==> src/rtl/game_pkg.sv <==
// Shared definitions for the game session controller and its game cores.
// Latency: n/a (package only).
// Backpressure: n/a (package only).
package game_pkg;

    // Result digits a game core shows at the end of a round.
    localparam logic [3:0] DIGIT_RIGHT = 4'd10;
    localparam logic [3:0] DIGIT_WRONG = 4'd11;

    // disp_mode encodings towards the display driver.
    localparam logic [1:0] MODE_MENU  = 2'd0;
    localparam logic [1:0] MODE_PLAY  = 2'd1;
    localparam logic [1:0] MODE_SCORE = 2'd2;

    typedef enum logic [1:0] {
        ST_MENU  = 2'd0,
        ST_ARMED = 2'd1,
        ST_PLAY  = 2'd2,
        ST_SCORE = 2'd3
    } state_t;

    function automatic logic is_result(input logic [3:0] v);
        return (v == DIGIT_RIGHT) || (v == DIGIT_WRONG);
    endfunction

endpackage

==> src/rtl/btn_edge.sv <==
// Rising-edge detector for four already-debounced button levels.
// Latency: rise is combinational from btn against the registered previous level.
// Backpressure: none; every rising edge yields exactly one cycle of rise.
// Ports: clk, rst_n (async active-low), btn[3:0] levels in, rise[3:0] pulses out.
module btn_edge (
    input  logic       clk,
    input  logic       rst_n,
    input  logic [3:0] btn,
    output logic [3:0] rise
);

    logic [3:0] btn_q;

    always_ff @(posedge clk or negedge rst_n) begin
        if (!rst_n) begin
            btn_q <= 4'd0;
        end else begin
            btn_q <= btn;
        end
    end

    assign rise = btn & ~btn_q;

endmodule

==> src/rtl/game_session_ctrl.sv <==
// Session controller: game menu, core enable/mux, round and score tally, score display.
// Latency: all outputs registered; one cycle from button edge or core digit to output.
// Backpressure: none; button edges are consumed or forwarded the cycle they occur.
// Ports: clk, reset (async active-low), btn[3:0] levels, game_value[4*NUM_GAMES-1:0] core digits,
//        game_run one-hot core enable, game_btn forwarded edges, disp_value/disp_mode display, score.
module game_session_ctrl
    import game_pkg::*;
#(
    parameter int NUM_GAMES    = 4,
    parameter int ROUNDS       = 8,
    parameter int SCORE_CYCLES = 10_000_000
) (
    input  logic                   clk,
    input  logic                   reset,
    input  logic [3:0]             btn,
    input  logic [4*NUM_GAMES-1:0] game_value,
    output logic [NUM_GAMES-1:0]   game_run,
    output logic [3:0]             game_btn,
    output logic [3:0]             disp_value,
    output logic [1:0]             disp_mode,
    output logic [3:0]             score
);

    localparam int         CW        = (SCORE_CYCLES > 1) ? $clog2(SCORE_CYCLES) : 1;
    localparam logic [CW-1:0] CNT_LAST = CW'(SCORE_CYCLES - 1);
    localparam logic [1:0] SEL_MAX   = 2'(NUM_GAMES - 1);
    localparam logic [3:0] ROUND_MAX = 4'(ROUNDS);

    state_t           state, state_nxt;
    logic [1:0]       sel, sel_nxt;
    logic [3:0]       round, round_nxt;
    logic [3:0]       score_nxt;
    logic [3:0]       pv;
    logic [CW-1:0]    cnt, cnt_nxt;
    logic [3:0]       rise;
    logic [3:0]       cur;
    logic             sel_ok;
    logic             entry_right, entry_wrong;

    logic [NUM_GAMES-1:0] run_nxt;
    logic [3:0]           gbtn_nxt;
    logic [3:0]           dval_nxt;
    logic [1:0]           dmode_nxt;

    btn_edge u_btn_edge (
        .clk   (clk),
        .rst_n (reset),
        .btn   (btn),
        .rise  (rise)
    );

    // With fewer than four cores a corrupted sel can point past the last core.
    generate
        if (NUM_GAMES < 4) begin : g_sel_chk
            assign sel_ok = (sel <= SEL_MAX);
        end else begin : g_sel_full
            assign sel_ok = 1'b1;
        end
    endgenerate

    assign cur = sel_ok ? game_value[{sel, 2'b00} +: 4] : 4'd0;

    // Only a change into a result digit counts, so a held result scores once
    // while a direct RIGHT<->WRONG swap is a fresh result.
    assign entry_right = (cur == DIGIT_RIGHT) && (pv != DIGIT_RIGHT);
    assign entry_wrong = (cur == DIGIT_WRONG) && (pv != DIGIT_WRONG);

    always_comb begin
        state_nxt = state;
        sel_nxt   = sel;
        round_nxt = round;
        score_nxt = score;
        cnt_nxt   = '0;
        gbtn_nxt  = 4'd0;

        if (!sel_ok) begin
            state_nxt = ST_MENU;
            sel_nxt   = 2'd0;
        end else begin
            case (state)
                ST_MENU: begin
                    if (rise[3]) begin
                        state_nxt = ST_ARMED;
                        round_nxt = 4'd0;
                        score_nxt = 4'd0;
                    end else if (rise[1] && !rise[0]) begin
                        sel_nxt = (sel == SEL_MAX) ? 2'd0 : sel + 2'd1;
                    end else if (rise[0] && !rise[1]) begin
                        sel_nxt = (sel == 2'd0) ? SEL_MAX : sel - 2'd1;
                    end
                end
                ST_ARMED: begin
                    // Wait for full release so the start press never reaches the core.
                    if (btn == 4'd0) begin
                        state_nxt = ST_PLAY;
                    end
                end
                ST_PLAY: begin
                    gbtn_nxt = rise;
                    if (rise[2] && btn[3]) begin
                        state_nxt = ST_MENU;
                        round_nxt = 4'd0;
                        score_nxt = 4'd0;
                    end else begin
                        if (entry_right || entry_wrong) begin
                            if (round != ROUND_MAX) round_nxt = round + 4'd1;
                        end
                        if (entry_right && (score != ROUND_MAX)) begin
                            score_nxt = score + 4'd1;
                        end
                        // Leave only once the core has stopped showing its last result.
                        if ((round == ROUND_MAX) && !is_result(cur)) begin
                            state_nxt = ST_SCORE;
                        end
                    end
                end
                ST_SCORE: begin
                    if ((rise != 4'd0) || (cnt == CNT_LAST)) begin
                        state_nxt = ST_MENU;
                    end else begin
                        cnt_nxt = cnt + CW'(1);
                    end
                end
                default: begin
                    state_nxt = ST_MENU;
                    sel_nxt   = 2'd0;
                end
            endcase
        end

        // Outputs are derived from the next state so they register together with it.
        run_nxt   = '0;
        dval_nxt  = {2'b00, sel_nxt} + 4'd1;
        dmode_nxt = MODE_MENU;
        case (state_nxt)
            ST_PLAY: begin
                run_nxt   = NUM_GAMES'(1) << sel_nxt;
                dval_nxt  = cur;
                dmode_nxt = MODE_PLAY;
            end
            ST_SCORE: begin
                dval_nxt  = score_nxt;
                dmode_nxt = MODE_SCORE;
            end
            default: begin
            end
        endcase
    end

    always_ff @(posedge clk or negedge reset) begin
        if (!reset) begin
            state      <= ST_MENU;
            sel        <= 2'd0;
            round      <= 4'd0;
            score      <= 4'd0;
            pv         <= 4'd0;
            cnt        <= '0;
            game_run   <= '0;
            game_btn   <= 4'd0;
            disp_value <= 4'd0;
            disp_mode  <= MODE_MENU;
        end else begin
            state      <= state_nxt;
            sel        <= sel_nxt;
            round      <= round_nxt;
            score      <= score_nxt;
            pv         <= cur;
            cnt        <= cnt_nxt;
            game_run   <= run_nxt;
            game_btn   <= gbtn_nxt;
            disp_value <= dval_nxt;
            disp_mode  <= dmode_nxt;
        end
    end

endmodule

==> config.mk <==
export PLATFORM = asap7
export DESIGN_NAME = game_session_ctrl
export DESIGN_NICKNAME = d
export VERILOG_FILES = /design/src/rtl/game_pkg.sv /design/src/rtl/btn_edge.sv /design/src/rtl/game_session_ctrl.sv
export SDC_FILE = /design/constraint.sdc
export NUM_CORES = 1
export LEC_CHECK = 0
export BUFFER_PORTS_ARGS = -buffer_cell BUFx4_ASAP7_75t_R
export CAP_MARGIN = 15
export CORE_UTILIZATION = 25
export CORNER = BC
export DETAILED_ROUTE_END_ITERATION = 8
export MAX_ROUTING_LAYER = M5
export PLACE_DENSITY = 0.44
export SLEW_MARGIN = 10
export SYNTH_ARGS = -nofsm -noshare
export SYNTH_HDL_FRONTEND = slang
export SYNTH_SLANG_ARGS = --single-unit
==> constraint.sdc <==
# times in ps, capacitances in fF
create_clock -name clk -period 740 [get_ports clk]
set_clock_uncertainty 5 [all_clocks]
set_input_delay 185 -clock clk [delete_from_list [all_inputs] [get_ports clk]]
set_output_delay 185 -clock clk [all_outputs]
set_load 1 [all_outputs]
==> results of run 1 <==
-- worst min path at each step --
stage / start / endpoint / slack [ps] / depth (start not counted)
final: round[1] / round[1] / 39 / 1
after global routing: round[1] / round[1] / 41 / 1
after CTS: round[1] / round[1] / 39 / 1
after detailed placement: round[1] / round[1] / 38 / 1
after global placement: round[1] / round[1] / 40 / 1
after floorplan: round[1] / round[1] / 36 / 1
-- worst register-to-register path: stages, from the launching register on --
cell and delay, ps:
DFFASRHQNx1 55, OR5x1 56, OR4x1 42, OR3x1 31, OR4x1 40, OR4x2 42, XOR2x2 27, AND2x2 14
-- per-stage QoR --
stage	area [µm²]	total power [mW]	util [%]	instances
after floorplan	45.8	0.212	-	348
after global placement	51.8	0.235	30.5	474
after CTS	54.0	0.342	31.8	491
after detailed placement	52.1	0.236	30.6	475
after global routing	54.0	0.352	31.8	491
final	54.0	0.338	31.8	491
-- cell usage after synthesis (all sizes together), types with 2 or more instances --
library cell / count
DFFASRHQN: 58
INV: 44
OA211: 11
AO21: 13
OR4: 10
AO221: 2
NOR2: 5
OAI21: 7
AOI21: 3
AND5: 2
OR5: 4
NAND2: 24
AOI211: 2
XNOR2: 4
AND2: 12
OR2: 10
OA21: 7
AND4: 5
OAI22: 2
BUF: 9
AND3: 29
NOR3: 3
XOR2: 5
OR3: 13
-- final cells by class --
class / count / area (µm²) / area share (%)
Clock inverter: 4 / 0.365 / 0.675
Inverter: 44 / 1.94 / 3.59
Sequential cell: 58 / 22.0 / 40.7
Multi-Input combinational cell: 179 / 18.6 / 34.4
Timing Repair Buffer: 40 / 4.24 / 7.85
Tie cell: 58 / 2.54 / 4.70
Tap cell: 96 / 2.80 / 5.18
Clock buffer: 12 / 1.56 / 2.89
-- cells by family (layout without fill, tap and decap cells) --
| logic type | Yosys count | count (layout) | share of synthesized area (%) |
|---|---|---|---|
| AO/OA/AOI/OAI | 52 | 52 | 14.2 |
| XOR/XNOR | 9 | 9 | 3.34 |
| buffers and inverters | 53 | 100 | 6.10 |
| other | 1 | 58 | 0.101 |
| flip-flops | 58 | 58 | 50.8 |
| AND/OR/NAND/NOR | 118 | 118 | 25.5 |
-- sequential cells by signal (all words and copies together), names as in the netlist --
| register | flops |
|---|---|
| round | 4 |
| u_btn_edge.btn_q | 4 |
| game_run | 4 |
| pv | 4 |
| game_btn | 4 |
| score | 4 |
| state | 2 |
| disp_mode | 2 |
| disp_value | 4 |
| cnt | 24 |
| sel | 2 |
-- routing by layer --
layer | GRT usage, % | wire (µm)
M3 | 8.72 | 397
M6 | - | 0
M2 | 11.5 | 399
M7 | - | 0
M4 | 1.59 | 41
M5 | 2.03 | 28
-- where the power goes --
| group | switching, mW | leakage [nW] | internal, mW | total (mW) |
|---|---|---|---|---|
| sequential | 0.0168 | 6.04 | 0.0972 | 0.114 |
| clock | 0.0487 | 1.57 | 0.0566 | 0.105 |
| combinational | 0.0595 | 17.2 | 0.0592 | 0.119 |
| total | 0.125 | 24.8 | 0.213 | 0.338 |
==> results.md, run 1 <==
- Status: complete, no violations
- Slowest cell on crit path: AO222x2
- First drt pass iteration count: 2
- Final ANT Viol Nets: 0
- Post-Route WL: 866 µm
- Buffers on Ports: 39
- Vias per std cell: 6.07
- DIE WIDTH: 15.2 µm
- Worst slew margin: 64.4%
- Period minus WS final: 379 ps
- Total clock sinks: 58
- Clk slew on worst S/H paths: 16 ps
- Internal reg-to-reg setup slack: 416 ps
- GRT Overall Usage: 6.29%
- Fmax: 2640 MHz
- Dpl hpwl: 639 µm
- Synth area leader: DFFASRHQNx1
- Share of cells above drive strength 1: 27.8%
- Number of setup buffers added after CTS: 0
- Pwr dens: 6260 mW/mm²
- Crit-path cells: BUFx4 -> AND2x2 -> AO221x1 -> OR4x1 -> AOI21x1 -> BUFx12f -> AO21x1 -> NOR3x1 -> AO222x2
- Skew-Pair Late Insertion Delay: 46 ps
- Asr flop ratio synth: 100%
- Hold-fix buffers at CTS: 0
- H-Tree Depth: 3
- Clk buf depth: 2
- Worst vdd ir: 1.21 mV
- Synthesized instance count: 291
- Commonest non-fill, non-tap cells in the layout: DFFASRHQNx1 (58), TIEHIx1 (58), BUFx4 (48)
- DRC errors left: 0
- Via count: 2980
- Inserted Diodes: 0
- Max-cap viol count: 0
- First-pass GRT wire length: 1.37 mm
- Worst-Margin Slew: 114 ps
- RSZ-0062 raised after global routing: false
- Min Hold Slack: 39.2 ps
- Post-synthesis cell type count: 34
- RR Endpoint: cnt[22]
- WL per Instance: 1.76 µm
- Max-slew violation count: 0
- Filler cell count: 827
- CTS Buf Count: 9
- Clock tree from TritonCTS: done
- Main area contributors after synthesis: DFFASRHQNx1 (51%), AND3x1 (5.9%), NAND2x1 (4.9%), INVx1 (4.3%), OA211x2 (3.0%)
- Crit path max-delay family: compound AO/OA/AOI/OAI gates
- Setup_tns: 0 ps
- CP required: 775 ps
- Setup violations, final: 0
- Largest net degree at the start of global routing: 59
- Worst R2R Path Depth: 7
- Avg Cell Area, Syn: 0.149 µm²
- WP data arrival: 414 ps
- Critical path class: in -> reg
- #FFs+latches synth: 58
- Synth Warn #: 1
- Bufs and invs on worst path: 2
- Crit-path max FO: 24
- I/O Pins: 40
- Post-CTS sizing: 0
- Final #Nets: 412
- Synthesized area: 43.3 µm²
- Worst Setup EP: disp_value[1]
- Worst Hold Class: reg -> reg
- Row count: 48
- Die area: 230 µm²
- Worst Setup Start Kind: input port
- Synth Flop Type: DFFASRHQNx1
- Initial Util: 25.4%
- Setup crit start: btn[3]
- Core ar.: 170 µm²
- CTS root buffer: BUFx4
- Vias in the first global route: 2795
- RR Startpoint: cnt[0]
- Post-synthesis sequential area ratio: 50.8%
- Leakage: 24.8 nW
- Place WS: 315 ps
- CP endpoint kind: register
- Final WS setup: 361 ps
- Grt ovf: 0
- CP peak stage delay: 37 ps
- Synth-to-Final Area Change: 24.9%
- Final worst path period share: 51.2%
- Hold Fails Final Rpt: 0
- Levels on crit path: 9
- Final GP Congestion: 0.564
- Die height: 15.2 µm
- Initial DRC Count: 103
- Yosys top cell area share: 50.8%
Note: power is estimated with default switching activity, not from simulation.
==> run 2: changes to the inputs <==
--- a/config.mk
+++ b/config.mk
@@ -5,6 +5,7 @@
 export SDC_FILE = /design/constraint.sdc
 export NUM_CORES = 1
 export LEC_CHECK = 0
+export ABC_AREA = 1
 export BUFFER_PORTS_ARGS = -buffer_cell BUFx4_ASAP7_75t_R
 export CAP_MARGIN = 15
 export CORE_UTILIZATION = 25
==> constraint.sdc (replaced) <==
# times in ps, capacitances in fF
create_clock -name clk -period 360 [get_ports clk]
set_clock_uncertainty 5 [all_clocks]
set_input_delay 90 -clock clk [delete_from_list [all_inputs] [get_ports clk]]
set_output_delay 90 -clock clk [all_outputs]
set_load 1 [all_outputs]
==> results.md, run 2 <==
- Total clock sinks: 58
- Setup_tns: 0 ps
- Most common cell after layout, fill and taps aside: INVx1
- Adder-cell share of the synthesized area: 0%
- Worst slew margin: 64.9%
- Skew-Pair Late Insertion Delay: 46 ps
- DRC errors left: 0
- Worst vdd ir: 3.02 mV
- #FFs+latches synth: 58
- Post-Route WL: 887 µm
- Synth area leader: DFFASRHQNx1
- Register area: 22.0 µm²
- Crit-path cells: INVx1 -> NAND2x1 -> INVx1 -> OAI21x1 -> NAND2x1 -> NOR3x1 -> AOI21x1 -> AND3x1
- Period minus WS final: 271 ps
- Top-count cell post-synth: INVx1
- Critical path class: reg -> reg
- Final worst path period share: 75.4%
- Buffers on Ports: 39
- Clock power frac: 26.4%
- M3 routed WL: 446 µm
- Logic pwr share: 43.3%
- Leakage: 27.6 nW
- Largest net degree at the start of global routing: 59
- Yosys top cell area share: 44.9%
- Pwr dens: 13400 mW/mm²
- CTS root buffer: BUFx4
- RSZ-0062 raised after global routing: false
- Asr flop ratio synth: 100%
- Clock tree from TritonCTS: done
- Crit-path max FO: 10
- Clk buf depth: 2
- Combinational family with the most area after synthesis: simple AND/OR/NAND/NOR gates
- Post-synthesis sequential area ratio: 44.9%
- I/O Pins: 40
- Synth-to-Final Area Change: 21.0%
- Dpl hpwl: 683 µm
- CP peak stage delay: 54 ps
- GRT Overall Usage: 5.85%
- Worst-Margin Slew: 112 ps
- Post-route cell area: 59.3 µm²
- Setup violations, final: 0
- Row count: 51
- Die area: 256 µm²
- Max reg flops: 24
- Main area contributors after synthesis: DFFASRHQNx1 (45%), NAND2x1 (8.9%), NOR2x1 (6.6%), INVx1 (5.4%), AOI21x1 (5.2%)
- Max-cap viol count: 0
- Post-synthesis cell type count: 32
- Sw Share: 42.0%
- Synthesized area: 49.0 µm²
- WL per Instance: 1.57 µm
- WL M2: 360 µm
- Post-Layout Cell Count: 564
- Die height: 16.0 µm
- First-pass GRT wire length: 1.46 mm
- First drt pass iteration count: 3
- Max-slew violation count: 0
- Grt ovf: 0
- Fmax: 3680 MHz
- M4 Routed Length: 42 µm
- Synthesized instance count: 357
- Vias per std cell: 5.39
- Simple-gate share of the synthesized area: 31.1%
- Inserted Diodes: 0
- Multi-input logic area: 22.9 µm²
- Worst Setup Start Kind: register
- Synth Warn #: 1
- WP data arrival: 299 ps
- Place WS: 56.1 ps
- Share of cells above drive strength 1: 21.9%
- Sequential share of power: 30.3%
- CP required: 387 ps
- Cell Area, Placed: 57.5 µm²
- Initial DRC Count: 36
- DIE WIDTH: 16.0 µm
- Hold Fails Final Rpt: 0
- CP endpoint kind: register
- Fraction of synthesized cell area in xor and xnor cells: 0.982%
- Final WS setup: 88.6 ps
- Final GP Congestion: 0.571
- Vias in the first global route: 3019
- Final #Nets: 481
- Most instantiated cells after synthesis: INVx1 (61), DFFASRHQNx1 (58), NAND2x1 (50)
- CTS Buf Count: 9
- Commonest non-fill, non-tap cells in the layout: INVx1 (61), DFFASRHQNx1 (58), TIEHIx1 (58)
- Hold-fix buffers at CTS: 0
- Final ANT Viol Nets: 0
- Pint: 0.462 mW
- H-Tree Depth: 3
- Number of setup buffers added after CTS: 0
- Slowest cell on crit path: DFFASRHQNx1
- Post-CTS sizing: 0
- Psw: 0.334 mW
- Avg Cell Area, Syn: 0.137 µm²
- Core ar.: 192 µm²
- Worst Hold Class: reg -> reg
- Clk slew on worst S/H paths: 15 ps
- Largest reg by FF count: cnt
- Placed Cells: 550
- Status: complete, no violations
- Initial Util: 25.5%
- Synth Flop Type: DFFASRHQNx1
- Filler cell count: 927
- Post-synthesis compound-gate area fraction: 14.7%
- Via count: 3041
run 2: path summary, 6_finish.rpt:
check	startpoint	end	slack, ps	cells past startpoint
setup / recovery	state[1]	game_run[1]	89	8
hold / removal	cnt[10]	cnt[10]	37	1
setup reg to reg	state[1]	game_run[1]	89	8
hold reg to reg	cnt[10]	cnt[10]	37	1
max in group asynchronous	reset	cnt[21]	265	1
min in group asynchronous	reset	round[3]	56	1
run 2: power by group through the flow:
| stage | Combinational [mW] | Clock (mW) | Sequential, mW |
|---|---|---|---|
| after floorplan | 0.326 | 0 | 0.234 |
| after global placement | 0.348 | 0 | 0.247 |
| after detailed placement | 0.349 | 0 | 0.246 |
| after CTS | 0.350 | 0.216 | 0.242 |
| after global routing | 0.366 | 0.223 | 0.244 |
| final | 0.345 | 0.210 | 0.241 |
run 2: critical path: cells and delay by family (launching register included):
kind,cells,cell delay [ps]
AND/OR/NAND/NOR,4,94
buffers and inverters,2,33
flip-flops,1,54
AO/OA/AOI/OAI,2,68
run 2: cell type report:
type,count,area share [%]
Multi-Input combinational cell,226,38.7
Sequential cell,58,37.1
Timing Repair Buffer,40,6.86
Inverter,66,5.04
Tap cell,102,5.02
Tie cell,58,4.28
Clock buffer,13,2.93
Clock inverter,1,0.123
run 2: cells by family after synthesis:
kind of cell | after synthesis
compound gates | 66
xor+xnor | 3
buf+inv | 72
flops | 58
other cells | 1
simple gates | 157
run 2: routing by layer:
layer / global-route usage (%) / share of wire, % / up-vias
M1: - / - / 1263
M2: 9.54 / 41 / 1649
M3: 8.69 / 50 / 90
M4: 2.03 / 4.7 / 39
M5: 1.82 / 4.2 / 0
M6: - / 0 / 0
M7: - / 0 / -
run 2: stage by stage:
step           utilization [%]  hold WS [ps]  power, mW
2_1_floorplan                -          34.5      0.561
3_3_place_gp              30.0          35.8      0.595
3_5_place_dp              30.0          37.3      0.595
4_1_cts                   30.9          37.6      0.808
5_1_grt                   30.9          38.8      0.833
6_report                  30.9          36.7      0.797
